===== config.mk =====
export PLATFORM = asap7
export DESIGN_NAME = i_merge4_flat
export DESIGN_NICKNAME = d
export VERILOG_FILES = /design/src/rtl/i_merge4_if.sv /design/src/rtl/i_merge4.sv /design/src/flat_wrapper.sv
export SDC_FILE = /design/constraint.sdc
export NUM_CORES = 1
export LEC_CHECK = 0
export BUFFER_PORTS_ARGS = -buffer_cell BUFx4_ASAP7_75t_R
export CORE_MARGIN = 1
export CORE_UTILIZATION = 48
export CORNER = WC
export CTS_CLUSTER_DIAMETER = 5
export DETAILED_ROUTE_END_ITERATION = 12
export PLACE_DENSITY = 0.79
export SLEW_MARGIN = 20
export SYNTH_ARGS = -nofsm -noshare
export SYNTH_HDL_FRONTEND = slang
export SYNTH_SLANG_ARGS = --single-unit

===== constraint.sdc =====
# times in ps, capacitances in fF
create_clock -name clk -period 460 [get_ports clk]
set_input_delay 23 -clock clk [delete_from_list [all_inputs] [get_ports clk]]
set_output_delay 23 -clock clk [all_outputs]
set_load 5 [all_outputs]

===== src/rtl/i_merge4_if.sv =====
`default_nettype none
// ============================================================================
//  Module   : i_merge4_if
//  Purpose  : 64-bit packet stream port (valid/ready, data, last) with
//             master/slave views.
//  Revision : 1.0
// ============================================================================
interface i_merge4_if;
    logic        tvalid;
    logic        tready;
    logic [63:0] tdata;
    logic        tlast;

    modport master (output tvalid, output tdata, output tlast, input tready);
    modport slave  (input tvalid, input tdata, input tlast, output tready);
endinterface
`default_nettype wire


===== src/rtl/i_merge4.sv =====
`default_nettype none
// ============================================================================
//  Module   : i_merge4
//  Purpose  : 4:1 packet-atomic round-robin merge with 2-entry output skid
//             buffer and optional source-index insertion into the header route.
//  Revision : 1.0
// ============================================================================
module i_merge4 #(
    parameter int ADD_ROUTE = 0
) (
    input  wire        clk,
    input  wire        reset,
    i_merge4_if.slave  i_in0,
    i_merge4_if.slave  i_in1,
    i_merge4_if.slave  i_in2,
    i_merge4_if.slave  i_in3,
    i_merge4_if.master o_out
);

    typedef enum logic [0:0] {
        ST_IDLE = 1'b0,
        ST_BUSY = 1'b1
    } state_t;

    state_t      r_state, w_state_nxt;
    logic [1:0]  r_grant, w_grant_nxt;
    logic [1:0]  r_last_grant, w_last_nxt;

    logic [3:0]  w_vld;
    logic [3:0]  w_lst;
    logic [63:0] w_dat [4];

    logic [1:0]  w_winner;
    logic        w_any;
    logic [1:0]  w_sel;
    logic        w_open;
    logic        w_buf_rdy;
    logic        w_push;
    logic        w_pop;
    logic [3:0]  w_rdy_vec;
    logic        w_in_last;
    logic [63:0] w_in_data;
    logic [63:0] w_hdr_data;
    logic [63:0] w_wr_data;

    logic [64:0] r_mem [2];
    logic        r_wptr;
    logic        r_rptr;
    logic [1:0]  r_count;

    assign w_vld    = {i_in3.tvalid, i_in2.tvalid, i_in1.tvalid, i_in0.tvalid};
    assign w_lst    = {i_in3.tlast, i_in2.tlast, i_in1.tlast, i_in0.tlast};
    assign w_dat[0] = i_in0.tdata;
    assign w_dat[1] = i_in1.tdata;
    assign w_dat[2] = i_in2.tdata;
    assign w_dat[3] = i_in3.tdata;

    // Descending scan so the lowest offset from last_grant is assigned last and wins.
    always_comb begin
        w_winner = r_last_grant;
        w_any    = 1'b0;
        for (int k = 4; k >= 1; k--) begin
            if (w_vld[r_last_grant + 2'(k)]) begin
                w_winner = r_last_grant + 2'(k);
                w_any    = 1'b1;
            end
        end
    end

    assign w_sel     = (r_state == ST_BUSY) ? r_grant : w_winner;
    assign w_open    = !reset && ((r_state == ST_BUSY) || w_any);
    assign w_buf_rdy = (r_count != 2'd2) || o_out.tready;
    assign w_rdy_vec = (w_open && w_buf_rdy) ? (4'b0001 << w_sel) : 4'b0000;
    assign w_push    = w_open && w_buf_rdy && w_vld[w_sel];
    assign w_pop     = !reset && (r_count != 2'd0) && o_out.tready;
    assign w_in_last = w_lst[w_sel];
    assign w_in_data = w_dat[w_sel];

    assign i_in0.tready = w_rdy_vec[0];
    assign i_in1.tready = w_rdy_vec[1];
    assign i_in2.tready = w_rdy_vec[2];
    assign i_in3.tready = w_rdy_vec[3];

    // Route field is shifted left by two and the source index appended; the
    // oldest two route bits fall off.
    generate
        if (ADD_ROUTE != 0) begin : g_route
            assign w_hdr_data = {w_in_data[63:56], w_in_data[53:48], w_sel, w_in_data[47:0]};
        end else begin : g_no_route
            assign w_hdr_data = w_in_data;
        end
    endgenerate

    assign w_wr_data = (r_state == ST_IDLE) ? w_hdr_data : w_in_data;

    always_ff @(posedge clk) begin
        if (w_push) begin
            r_mem[r_wptr] <= {w_in_last, w_wr_data};
        end
    end

    always_ff @(posedge clk) begin
        if (reset) begin
            r_wptr  <= 1'b0;
            r_rptr  <= 1'b0;
            r_count <= 2'd0;
        end else begin
            if (w_push) begin
                r_wptr <= ~r_wptr;
            end
            if (w_pop) begin
                r_rptr <= ~r_rptr;
            end
            r_count <= r_count + 2'(w_push) - 2'(w_pop);
        end
    end

    assign o_out.tvalid = !reset && (r_count != 2'd0);
    assign o_out.tdata  = r_mem[r_rptr][63:0];
    assign o_out.tlast  = r_mem[r_rptr][64];

    always_ff @(posedge clk) begin
        if (reset) begin
            r_state      <= ST_IDLE;
            r_grant      <= 2'd0;
            r_last_grant <= 2'd3;
        end else begin
            r_state      <= w_state_nxt;
            r_grant      <= w_grant_nxt;
            r_last_grant <= w_last_nxt;
        end
    end

    always_comb begin
        w_state_nxt = r_state;
        w_grant_nxt = r_grant;
        w_last_nxt  = r_last_grant;
        case (r_state)
            ST_IDLE: begin
                if (w_push) begin
                    w_last_nxt = w_sel;
                    if (!w_in_last) begin
                        w_grant_nxt = w_sel;
                        w_state_nxt = ST_BUSY;
                    end
                end
            end
            ST_BUSY: begin
                if (w_push && w_in_last) begin
                    w_state_nxt = ST_IDLE;
                end
            end
            default: w_state_nxt = ST_IDLE;
        endcase
    end

endmodule
`default_nettype wire


===== src/flat_wrapper.sv =====
// flat-port wrapper written by rule: the top's interface ports become plain ports
module i_merge4_flat 
#(
    parameter int ADD_ROUTE = 0
)
  (clk, reset, i_in0_tvalid, i_in0_tdata, i_in0_tlast, i_in0_tready, i_in1_tvalid, i_in1_tdata, i_in1_tlast, i_in1_tready, i_in2_tvalid, i_in2_tdata, i_in2_tlast, i_in2_tready, i_in3_tvalid, i_in3_tdata, i_in3_tlast, i_in3_tready, o_out_tvalid, o_out_tdata, o_out_tlast, o_out_tready);
  i_merge4_if i_in0_i ();
  i_merge4_if i_in1_i ();
  i_merge4_if i_in2_i ();
  i_merge4_if i_in3_i ();
  i_merge4_if o_out_i ();
  input  wire clk;
  input  wire reset;
  input wire logic [$bits(i_in0_i.tvalid)-1:0] i_in0_tvalid;
  input wire logic [$bits(i_in0_i.tdata)-1:0] i_in0_tdata;
  input wire logic [$bits(i_in0_i.tlast)-1:0] i_in0_tlast;
  output wire logic [$bits(i_in0_i.tready)-1:0] i_in0_tready;
  input wire logic [$bits(i_in1_i.tvalid)-1:0] i_in1_tvalid;
  input wire logic [$bits(i_in1_i.tdata)-1:0] i_in1_tdata;
  input wire logic [$bits(i_in1_i.tlast)-1:0] i_in1_tlast;
  output wire logic [$bits(i_in1_i.tready)-1:0] i_in1_tready;
  input wire logic [$bits(i_in2_i.tvalid)-1:0] i_in2_tvalid;
  input wire logic [$bits(i_in2_i.tdata)-1:0] i_in2_tdata;
  input wire logic [$bits(i_in2_i.tlast)-1:0] i_in2_tlast;
  output wire logic [$bits(i_in2_i.tready)-1:0] i_in2_tready;
  input wire logic [$bits(i_in3_i.tvalid)-1:0] i_in3_tvalid;
  input wire logic [$bits(i_in3_i.tdata)-1:0] i_in3_tdata;
  input wire logic [$bits(i_in3_i.tlast)-1:0] i_in3_tlast;
  output wire logic [$bits(i_in3_i.tready)-1:0] i_in3_tready;
  output wire logic [$bits(o_out_i.tvalid)-1:0] o_out_tvalid;
  output wire logic [$bits(o_out_i.tdata)-1:0] o_out_tdata;
  output wire logic [$bits(o_out_i.tlast)-1:0] o_out_tlast;
  input wire logic [$bits(o_out_i.tready)-1:0] o_out_tready;
  assign i_in0_i.tvalid = i_in0_tvalid;
  assign i_in0_i.tdata = i_in0_tdata;
  assign i_in0_i.tlast = i_in0_tlast;
  assign i_in0_tready = i_in0_i.tready;
  assign i_in1_i.tvalid = i_in1_tvalid;
  assign i_in1_i.tdata = i_in1_tdata;
  assign i_in1_i.tlast = i_in1_tlast;
  assign i_in1_tready = i_in1_i.tready;
  assign i_in2_i.tvalid = i_in2_tvalid;
  assign i_in2_i.tdata = i_in2_tdata;
  assign i_in2_i.tlast = i_in2_tlast;
  assign i_in2_tready = i_in2_i.tready;
  assign i_in3_i.tvalid = i_in3_tvalid;
  assign i_in3_i.tdata = i_in3_tdata;
  assign i_in3_i.tlast = i_in3_tlast;
  assign i_in3_tready = i_in3_i.tready;
  assign o_out_tvalid = o_out_i.tvalid;
  assign o_out_tdata = o_out_i.tdata;
  assign o_out_tlast = o_out_i.tlast;
  assign o_out_i.tready = o_out_tready;
  i_merge4 #(.ADD_ROUTE(ADD_ROUTE)) u_core (.clk(clk), .reset(reset), .i_in0(i_in0_i), .i_in1(i_in1_i), .i_in2(i_in2_i), .i_in3(i_in3_i), .o_out(o_out_i));
endmodule

==> metrics.md, run 1 <==
| Metric | Value |
|---|---|
| FF-to-FF Start | u_core.r_last_grant[0] |
| Status | complete, but fails checks |
| Initial Util | 48.53% |
| Synth async-reset ratio | 0% |
| Cell area power density | 13110 mW/mm^2 |
| Pwr Total | 2.560 mW |
| Critical path arrival | 650 ps |
| Total gr overflow | 0 |
| Final hold vios | 0 |
| FF+latch area | 40.85 sq um |
| Final Hold Slack | 4.755 ps |
| Worst min-delay path class | in -> reg |
| Sequential share of the synthesized area | 30.91% |
| Pre-CTS setup slack | -55.13 ps |
| Ports | 337 |
| Final Cycle Share | 118.3% |
| Critical Path Slowest Stage Cell | DFFHQNx1 |
| Area grow syn2layout | 47.83% |
| Most Crowded Layer GR | M2 |
| Failing checks | setup timing |
| CP endpoint kind | flip-flop |
| Vias in the first global route | 10900 |
| CP most frequent cell | NAND2x1 |
| Clock-pin slew on the worst setup and hold paths | 26 ps |
| Most frequent cells in the layout | BUFx4, OA21x2, NAND2x1 |
| Final setup skew | 9.923 ps |
| Peak Freq | 1838 MHz |
| Layout Cells excl Fill | 1689 |
| M3 GRT Util | 23.68% |
| Maximum VDD drop | 0.007121 V |
| CP bufs+invs | 4 |
| Cells after synthesis | 1121 |
| Clock buffer depth | 2 |
| CP peak stage delay | 92 ps |
| Max-cap violations | 0 |
| Post-route ant nets | 0 |
| Total Die Area | 345.5 sq um |
| Synth warnings | 1 |
| Top delay family on crit path | compound AO/OA/AOI/OAI gates |
| Die Ht | 18.59 microns |
| Via count | 12020 |
| Worst slew margin | 63.80% |
| DP Cell Count | 1556 |
| Hold Path Origin | i_in0_tdata[18] |
| H-tree Lvls | 4 |
| Die Wd | 18.59 microns |
| Fillers | 1319 |
| Crit-path cells | BUFx3 -> OR3x1 -> NAND2x1 -> BUFx2 -> AOI21x1 -> AO221x2 -> AO211x2 -> BUFx6f -> BUFx12f -> NAND2x1 -> OA21x2 |
| GPL Wtd Cong | 0.5708 |
| CP Class | reg -> reg |
| Area of the multi-input gates | 82.35 sq um |
| Worst-path maximum fanout | 14 |
| Slew Limit Fails | 0 |
| Critical Path RT | 566 ps |
| 1st-iter DRT viols | 397 |
| Top cell type's share of synthesized area | 30.91% |
| Commonest non-fill, non-tap cell in the layout | BUFx4 |
| Largest area contributor in the netlist | DFFHQNx1 |
| GRT M2 Usage | 25.99% |
| Root buf cell | BUFx4 |
| DRC errors left | 0 |
| Site row count | 61 |
| GR Layer Usage M4 | 4.740% |
| RSZ-0062 raised after global routing | yes |
| Least-Margin Pin Slew | 115.8 ps |
| Yosys cell types | 31 |
| Crit path from | u_core.r_last_grant[0] |
| Setup-failing EPs final | 148 |
| Area of the core | 272.2 sq um |
| Clock sink count | 140 |
| Nets@finish | 1821 |
| First-pass GRT wire length | 5.358 mm |
| LEAKAGE | 2657 nW |
| Total GRT Usage | 12.07% |
| Top FF cell, synth | DFFHQNx1 |
| DRT Pass-1 Iters | 4 |
| Largest net degree at the start of global routing | 56 |
| Post-synthesis register bit count | 140 |
| Synth Cell Area | 132.1 sq um |
| R2r setup slk | -84 ps |
| Syn Nets | 1388 |
| CTS Buf Count | 17 |
| Final instance area | 195.3 sq um |
| ANT cells | 0 |
| Worst-skew pair later-pin latency | 127 ps |
| Setup ws final | -84.08 ps |
| Synth area leaders | DFFHQNx1, OA21x2, NAND2x1 |
| Avg WL per Cell | 2.256 microns |
| Min Tclk post-route | 544.1 ps |
| DR vias/cell | 7.117 |
| Layout cell share with drive strength beyond 1 | 63.94% |
| Post-detail-place hpwl | 2.498 mm |
| CTS tree | built |
| Post-Route WL | 3.810 mm |
| Syn Area/Cell | 0.1178 sq um |
| Worst setup SP type | flip-flop |
| DP Area | 171.0 sq um |
| Port bufs | 336 |
==> Yosys cell counts, types with 2 or more instances <==
master / number
BUFx6f: 2
OAI21x1: 3
BUFx4f: 10
DFFHQNx1: 140
OA21x2: 261
BUFx3: 15
AOI21x1: 3
BUFx2: 73
NOR2x1: 5
AOI211x1: 2
AO21x1: 69
XNOR2x2: 4
AO221x1: 71
AO211x2: 2
AND4x1: 2
OR3x1: 9
NAND2x1: 207
INVx1: 77
AND3x1: 14
OA211x2: 2
AND2x2: 140
==> power by group <==
part | internal, mW | switching [mW] | total (mW)
Sequential | 0.549 | 0.117 | 0.667
Combinational | 0.898 | 0.675 | 1.57
Clock | 0.191 | 0.127 | 0.318
Total | 1.64 | 0.919 | 2.56
==> stage by stage <==
| stage | util, % | TNS, ps |
|---|---|---|
| after floorplan | - | -1469 |
| after global placement | 62.83 | -4630 |
| after detailed placement | 62.83 | -5542 |
| after CTS | 67.63 | -9164 |
| after global routing | 71.75 | -12526 |
| final | 71.75 | -10248 |
==> cells by family after synthesis <==
logic type | share of synthesized area (%)
AOI/OAI and AO/OA | 34.54
xor gates and xnor gates | 0.4857
buffers and inverters | 8.721
DFF | 30.91
and+or+nand+nor | 25.34
==> layout make-up <==
| class | instances | area share, % |
|---|---|---|
| Sequential cell | 140 | 20.92 |
| Clock buffer | 22 | 2.539 |
| Timing Repair Buffer | 513 | 29.93 |
| Clock inverter | 10 | 0.8513 |
| Tap cell | 122 | 1.822 |
| Inverter | 78 | 1.762 |
| Multi-Input combinational cell | 804 | 42.17 |
==> final timing paths <==
kind / endpoint / cells after the start
max: u_core.r_mem[1][17] / 11
min reg2reg: u_core.r_mem[0][64] / 1
max reg2reg: u_core.r_mem[1][17] / 11
min: u_core.r_mem[1][18] / 4
==> sequential cells by signal (all words and copies together), names as in the netlist, named ones only <==
register and flops:
u_core.r_rptr 1, u_core.r_state 1, u_core.r_wptr 1, u_core.r_last_grant 2, u_core.r_mem 130, u_core.r_grant 2
u_core.r_count 2
==> worst min-delay path: cells and delay by family <==
kind | cells | cell delay [ps]
AOI/OAI and AO/OA | 3 | 98
buffers and inverters | 1 | 33
==> routing by layer <==
metal / routed length (microns) / vias to the layer above
M1: - / 4671
M2: 1314 / 6192
M3: 1806 / 900
M4: 443 / 258
M5: 245 / 0
M6: 0 / 0
M7: 0 / -
==> what timing repair did <==
action | 4_1_cts | 5_1_grt
endpoints found under the setup margin | 171 | 193
gates cloned | 12 | 19
setup buffers | 25 | 15
hold buffers | 4 | 27
hold endpoints to repair | 7 | 43
pin swaps | 14 | 6
resized for setup | 68 | 145
Note: power is estimated with default switching activity, not from simulation.
==> run 2, diff against run 1 <==
Settings changed: CORE_UTILIZATION 48 to 57, PLACE_DENSITY 0.79 to 0.88, REMOVE_ABC_BUFFERS set to 1.
Clock period 460 ps to 675 ps, I/O delays scaled along.
==> run 2 against run 1 <==
  * The flow now finishes without violations
  * Count of clock-buffer cells in the layout grew 4
  * Combinational power shrank 43%
  * Sequential share of layout area grew 3.0 points
  * Sequential cell count is the same
  * Sequential power shrank 33%
  * Register-to-register slack gained 150 ps
  * Non-clock buffer count shrank 157
  * Critical endpoint is now i_in1_tready
  * Largest cell class unchanged
==> metrics.md, run 2 (synthesis results as in run 1) <==
| Metric | Value |
|---|---|
| DRT Pass-1 Iters | 5 (was 4) |
| Most frequent cells in the layout | BUFx4, OA21x2, NAND2x1 (unchanged) |
| Least-Margin Pin Slew | 217.4 ps (was 115.8 ps) |
| Final setup skew | 8.023 ps (was 9.923 ps) |
| Worst slew margin | 32.06% (was 63.80%) |
| Min Tclk post-route | 644.3 ps |
| Area of the core | 229.4 sq um (was 272.2 sq um) |
| Post-Route WL | 3.133 mm (was 3.810 mm) |
| First-pass GRT wire length | 4.919 mm (was 5.358 mm) |
| Peak Freq | 1552 MHz |
| Max reg flops | 130 (unchanged) |
| CTS Buf Count | 17 (unchanged) |
| Clock-pin slew on the worst setup and hold paths | 23 ps (was 26 ps) |
| RSZ-0062 raised after global routing | no (was yes) |
| Clock buffer depth | 2 (unchanged) |
| Final hold vios | 0 (unchanged) |
| Fillers | 1228 (was 1319) |
| 1st-iter DRT viols | 425 (was 397) |
| CP endpoint kind | output port (was flip-flop) |
| Worst setup SP type | flip-flop (unchanged) |
| Via count | 10840 (was 12020) |
| Total Die Area | 296.6 sq um (was 345.5 sq um) |
| Maximum VDD drop | 0.003856 V (was 0.007121 V) |
| Setup-failing EPs final | 0 (was 148) |
| Die Wd | 17.22 microns (was 18.59 microns) |
| Commonest non-fill, non-tap cell in the layout | BUFx4 (unchanged) |
| Post-detail-place hpwl | 2.240 mm (was 2.498 mm) |
| Final instance area | 170.6 sq um (was 195.3 sq um) |
| Worst-skew pair later-pin latency | 123 ps (was 127 ps) |
| Total gr overflow | 0 (unchanged) |
| Nets@finish | 1663 (was 1821) |
| CTS tree | built (unchanged) |
| Vias in the first global route | 10130 (was 10900) |
| Root buf cell | BUFx4 (unchanged) |
| ANT cells | 0 (unchanged) |
| Largest Register | u_core.r_mem (unchanged) |
| Setup ws final | 30.66 ps (was -84.08 ps) |
| H-tree Lvls | 4 (unchanged) |
| DP Cell Count | 1486 (was 1556) |
| Status | completed (was complete, but fails checks) |
| Initial Util | 57.57% (was 48.53%) |
| Setup Fix Bufs, Post-CTS | 0 (was 25) |
| DR vias/cell | 7.129 (was 7.117) |
| FF+latch area | 40.87 sq um (was 40.85 sq um) |
| Site row count | 56 (was 61) |
| Critical path arrival | 611 ps (was 650 ps) |
| Layout cell share with drive strength beyond 1 | 57.13% (was 63.94%) |
| Max-cap violations | 0 (unchanged) |
| Worst min-delay path class | in -> reg (unchanged) |
| Area of the multi-input gates | 79.77 sq um (was 82.35 sq um) |
| Die Ht | 17.22 microns (was 18.59 microns) |
| Final Cycle Share | 95.46% |
| Ports | 337 (unchanged) |
| CP Class | reg -> out (was reg -> reg) |
| Largest net degree at the start of global routing | 78 (was 56) |
| Port bufs | 336 (unchanged) |
| Pre-CTS setup slack | 82.83 ps (was -55.13 ps) |
| Post-route ant nets | 0 (unchanged) |
| Worst-path maximum fanout | 27 (was 14) |
| Clock sink count | 140 (unchanged) |
| DRC errors left | 0 (unchanged) |
| Area grow syn2layout | 29.18% (was 47.83%) |
| Slew Limit Fails | 0 (unchanged) |
| LEAKAGE | 2119 nW (was 2657 nW) |
| Setup TNS | 0 ps (was -10248 ps) |
| GPL Wtd Cong | 0.5629 (was 0.5708) |
| DP Area | 163.5 sq um (was 171.0 sq um) |
| Layout Cells excl Fill | 1521 (was 1689) |
| Cell area power density | 9215 mW/mm^2 (was 13110 mW/mm^2) |
| Critical Path RT | 641 ps (was 566 ps) |
| Total GRT Usage | 12.57% (was 12.07%) |
| Avg WL per Cell | 2.060 microns (was 2.256 microns) |
run 2: worst paths after layout:
| check | start | end | slack, ps | depth (start not counted) |
|---|---|---|---|---|
| worst min-delay path | reset | u_core.r_count[1] | 7 | 4 |
| worst max register to register | u_core.r_last_grant[1] | u_core.r_mem[0][26] | 69 | 7 |
| worst min register to register | u_core.r_mem[0][64] | u_core.r_mem[0][64] | 82 | 1 |
| worst max-delay path | u_core.r_last_grant[0] | i_in1_tready | 31 | 6 |
run 2: metal layers:
metal	vias to the layer above	GRT usage (%)	wire length, microns
M1	4352	-	-
M2	5474	28.10	1104
M3	807	23.57	1402
M4	210	5.373	437
M5	0	4.897	188
M6	0	0	0
M7	-	0	0
run 2: timing repair:
action	4_1_cts	5_1_grt
cloned	0	0
endpoints found under the hold margin	10	0
resized for setup	1	2
endpoints found under the setup margin	2	3
hold buffers	3	0
run 2: final cells by class:
| class | instances | share of cell area [%] |
|---|---|---|
| Tap cell | 112 | 1.914 |
| Clock inverter | 6 | 0.4615 |
| Multi-Input combinational cell | 803 | 46.75 |
| Timing Repair Buffer | 356 | 21.36 |
| Sequential cell | 140 | 23.95 |
| Inverter | 78 | 2.008 |
| Clock buffer | 26 | 3.555 |
run 2: worst max-delay path: stages, from the launching register on:
cell	delay, ps
DFFHQNx1	120
NAND2x2	50
OA21x2	43
AO221x2	97
BUFx4f	75
AND3x1	48
BUFx4	44
run 2: power by group:
part / switching [mW] / internal, mW / leakage, nW
Combinational: 0.401 / 0.487 / 1530
Clock: 0.0822 / 0.154 / 138
Sequential: 0.0722 / 0.374 / 455
run 2: per-stage QoR:
| stage | hold WS [ps] | power [mW] | utilization (%) |
|---|---|---|---|
| detailed placement | 68.93 | 1.340 | 71.26 |
| global route | 0.1008 | 1.626 | 74.36 |
| finish | 6.762 | 1.572 | 74.36 |
| global placement | 67.69 | 1.333 | 71.26 |
| CTS | 2.114 | 1.576 | 74.35 |
| floorplan | 26.75 | 1.212 | - |
==> run 3, diff against run 2 <==
Settings changed: ABC_AREA set to 1, CORE_UTILIZATION 57 to 56, MAX_ROUTING_LAYER set to M5.
==> run 3 against run 2 <==
  * Register-to-register slack worse by 57 ps
  * The run now ends with hold timing unresolved
  * Core utilization is 15 points higher
  * Non-clock buffer count is 398 higher
  * First-iteration DRC count is 36% lower
  * Final cell count is 15% higher
  * Setup slack worse by 20 ps
  * Global-route usage is 8.7 points higher
==> metrics.md, run 3 <==
| Metric | Value |
|---|---|
| Worst-skew pair later-pin latency | 124 ps (was 123 ps) |
| Synth Cell Area | 122.6 sq um (was 132.1 sq um) |
| Final core utilization | 89.30% (was 74.36%) |
| Nets@finish | 1892 (was 1663) |
| Final hold vios | 1 (was 0) |
| Worst r2r dst | u_core.r_mem[1][6] (was u_core.r_mem[0][26]) |
| FF-to-FF Start | u_core.r_last_grant[0] (was u_core.r_last_grant[1]) |
| Count leader, synth | OAI21x1 (was OA21x2) |
| Area grow syn2layout | 56.60% (was 29.18%) |
| Post-detail-place hpwl | 2.308 mm (was 2.240 mm) |
| Die Wd | 16.79 microns (was 17.22 microns) |
| Via count | 13030 (was 10840) |
| ANT cells | 0 (unchanged) |
| Root buf cell | BUFx4 (unchanged) |
| Avg WL per Cell | 2.603 microns (was 2.060 microns) |
| Worst slew margin | 41.27% (was 32.06%) |
| Total gr overflow | 0 (unchanged) |
| Post-Route WL | 4.545 mm (was 3.133 mm) |
| 1st-iter DRT viols | 273 (was 425) |
| Largest area contributor in the netlist | DFFHQNx1 (unchanged) |
| Synth async-reset ratio | 0% (unchanged) |
| Setup-failing EPs final | 0 (unchanged) |
| DRT Pass-1 Iters | 4 (was 5) |
| Synth area leaders | DFFHQNx1, OAI21x1, AOI221x1 (was DFFHQNx1, OA21x2, NAND2x1) |
| DP Area | 157.1 sq um (was 163.5 sq um) |
| Post-synthesis register bit count | 140 (unchanged) |
| Min Tclk post-route | 664.1 ps (was 644.3 ps) |
| Port bufs | 336 (unchanged) |
| Critical path arrival | 630 ps (was 611 ps) |
| Largest net degree at the start of global routing | 65 (was 78) |
| Worst-path maximum fanout | 6 (was 27) |
| Top FF cell, synth | DFFHQNx1 (unchanged) |
| CP Class | reg -> out (unchanged) |
| CTS Buf Count | 17 (unchanged) |
| Critical Path End | i_in3_tready (was i_in1_tready) |
| Layout cell share with drive strength beyond 1 | 49.39% (was 57.13%) |
| Worst min-delay path class | in -> reg (unchanged) |
| Total GRT Usage | 21.30% (was 12.57%) |
| DRC errors left | 0 (unchanged) |
| WL M3 | 2.396 mm (was 1.402 mm) |
| Final Hold Slack | -0.5236 ps (was 6.762 ps) |
| Sequential share of the synthesized area | 33.31% (was 30.91%) |
| Failing checks | hold timing |
| GPL Wtd Cong | 0.5897 (was 0.5629) |
| Post-route ant nets | 0 (unchanged) |
| H-tree Lvls | 4 (unchanged) |
| Peak Freq | 1506 MHz (was 1552 MHz) |
| Cells after synthesis | 931 (was 1121) |
| Max reg flops | 130 (unchanged) |
| CP endpoint kind | output port (unchanged) |
| Site row count | 54 (was 56) |
| Top cells by count, synth | OAI21x1, DFFHQNx1, AO21x1 (was OA21x2, NAND2x1, AND2x2, DFFHQNx1, INVx1) |
| Clock-pin slew on the worst setup and hold paths | 23 ps (about the same) |
| M2 wire length | 1.261 mm (was 1.104 mm) |
| Synth warnings | 1 (unchanged) |
| R2r setup slk | 12 ps (was 69 ps) |
| Final Cycle Share | 98.39% (was 95.46%) |
| DP Cell Count | 1337 (was 1486) |
| Total Die Area | 282.0 sq um (was 296.6 sq um) |
| Yosys cell types | 27 (was 31) |
| RSZ-0062 raised after global routing | yes (was no) |
| Commonest non-fill, non-tap cell in the layout | BUFx2 (was BUFx4) |
| Top cell type's share of synthesized area | 33.31% (was 30.91%) |
| Critical Path RT | 641 ps (about the same) |
| Clock sink count | 140 (unchanged) |
| Least-Margin Pin Slew | 187.9 ps (was 217.4 ps) |
| Initial Util | 57.03% (was 57.57%) |
| Syn Area/Cell | 0.1317 sq um (was 0.1178 sq um) |
| Final instance area | 191.9 sq um (was 170.6 sq um) |
| Slew Limit Fails | 0 (unchanged) |
| DR vias/cell | 7.462 (was 7.129) |
| Layout Cells excl Fill | 1746 (was 1521) |
| Max-cap violations | 0 (unchanged) |
| R2r worst-path depth | 13 (was 7) |
| Clock buffer depth | 2 (unchanged) |
| Area of the core | 214.9 sq um (was 229.4 sq um) |
| CTS tree | built (unchanged) |
| Die Ht | 16.79 microns (was 17.22 microns) |
| M4 WL | 576 microns (was 437 microns) |
| Final setup skew | 8.532 ps (was 8.023 ps) |
| Largest Register | u_core.r_mem (unchanged) |
| Most frequent cells in the layout | BUFx2, BUFx4, OAI21x1 (was BUFx4, OA21x2, NAND2x1) |
| Crit path from | u_core.r_last_grant[0] (unchanged) |
| Ports | 337 (unchanged) |
| Status | complete, but fails checks (was completed) |
| First-pass GRT wire length | 5.950 mm (was 4.919 mm) |
| Vias in the first global route | 11560 (was 10130) |
| Worst setup SP type | flip-flop (unchanged) |
-- run 3: cells by family (layout without fill, tap and decap cells) --
group | count (synthesis) | in the layout | synth area share (%)
compound gates | 433 | 433 | 43.30
simple gates | 191 | 191 | 14.00
xor+xnor | 2 | 2 | 0.2617
flops | 140 | 140 | 33.31
buf+inv | 165 | 872 | 9.135
-- run 3: critical path: stages (launching register included) --
cell,delay [ps]
DFFHQNx1,96
BUFx3,40
XNOR2x2,63
OAI21x1,21
BUFx2,40
OAI21x1,18
OAI21x1,23
AOI21x1,27
BUFx2,53
NAND2x1,44
NOR2x1,25
BUFx4,52
-- run 3: routing by layer --
layer  GRT usage (%)  part of all wire (%)  vias up
M1                 -                     -     4666
M2             32.47                    28     6763
M3             36.43                    53     1292
M4             4.325                    13      307
M5             5.834                   6.8        0
M6                 -                     0        0
M7                 -                     0        -
-- run 3: cell type report --
| class | instances | area (sq um) |
|---|---|---|
| multi-input combinational | 626 | 70.61 |
| timing repair buffer | 754 | 66.60 |
| tap | 108 | 3.149 |
| fill | 619 | 22.99 |
| clock inverter | 6 | 0.8019 |
| inverter | 86 | 3.907 |
| sequential | 140 | 40.85 |
| clock buffer | 26 | 6.022 |
-- run 3: how the worst min path moves through the flow --
| stage | slack, ps | startpoint | to | depth (start not counted) |
|---|---|---|---|---|
| after global placement | 70 | reset | u_core.r_grant[0] | 2 |
| final | -0.5 | i_in2_tdata[35] | u_core.r_mem[0][35] | 4 |
| after global routing | -6 | i_in2_tdata[35] | u_core.r_mem[0][35] | 4 |
| after CTS | -10 | i_in0_tdata[55] | u_core.r_mem[0][55] | 4 |
| after detailed placement | 71 | reset | u_core.r_grant[1] | 2 |
| after floorplan | 25 | reset | u_core.r_grant[0] | 1 |
-- run 3: timing repair --
action / in CTS / in global routing
hold buffers: 275 / 95
endpoints found under the setup margin: 89 / 132
endpoints found under the hold margin: 139 / 100
cloned: 0 / 1
setup buffers: 2 / 4
pin swaps: 0 / 4
resized for setup: 0 / 19
-- run 3: per-stage QoR --
step,setup WS (ps),TNS (ps)
floorplan,-725.0,-98001
global placement,-3.144,-61.05
detailed placement,-15.44,-455.9
CTS,2.526,0
global route,-13.79,-275.3
finish,10.85,0
Power of run 3 is not shown: default switching activity piles up to over one toggle a cycle in this logic, so the estimate is an artifact.
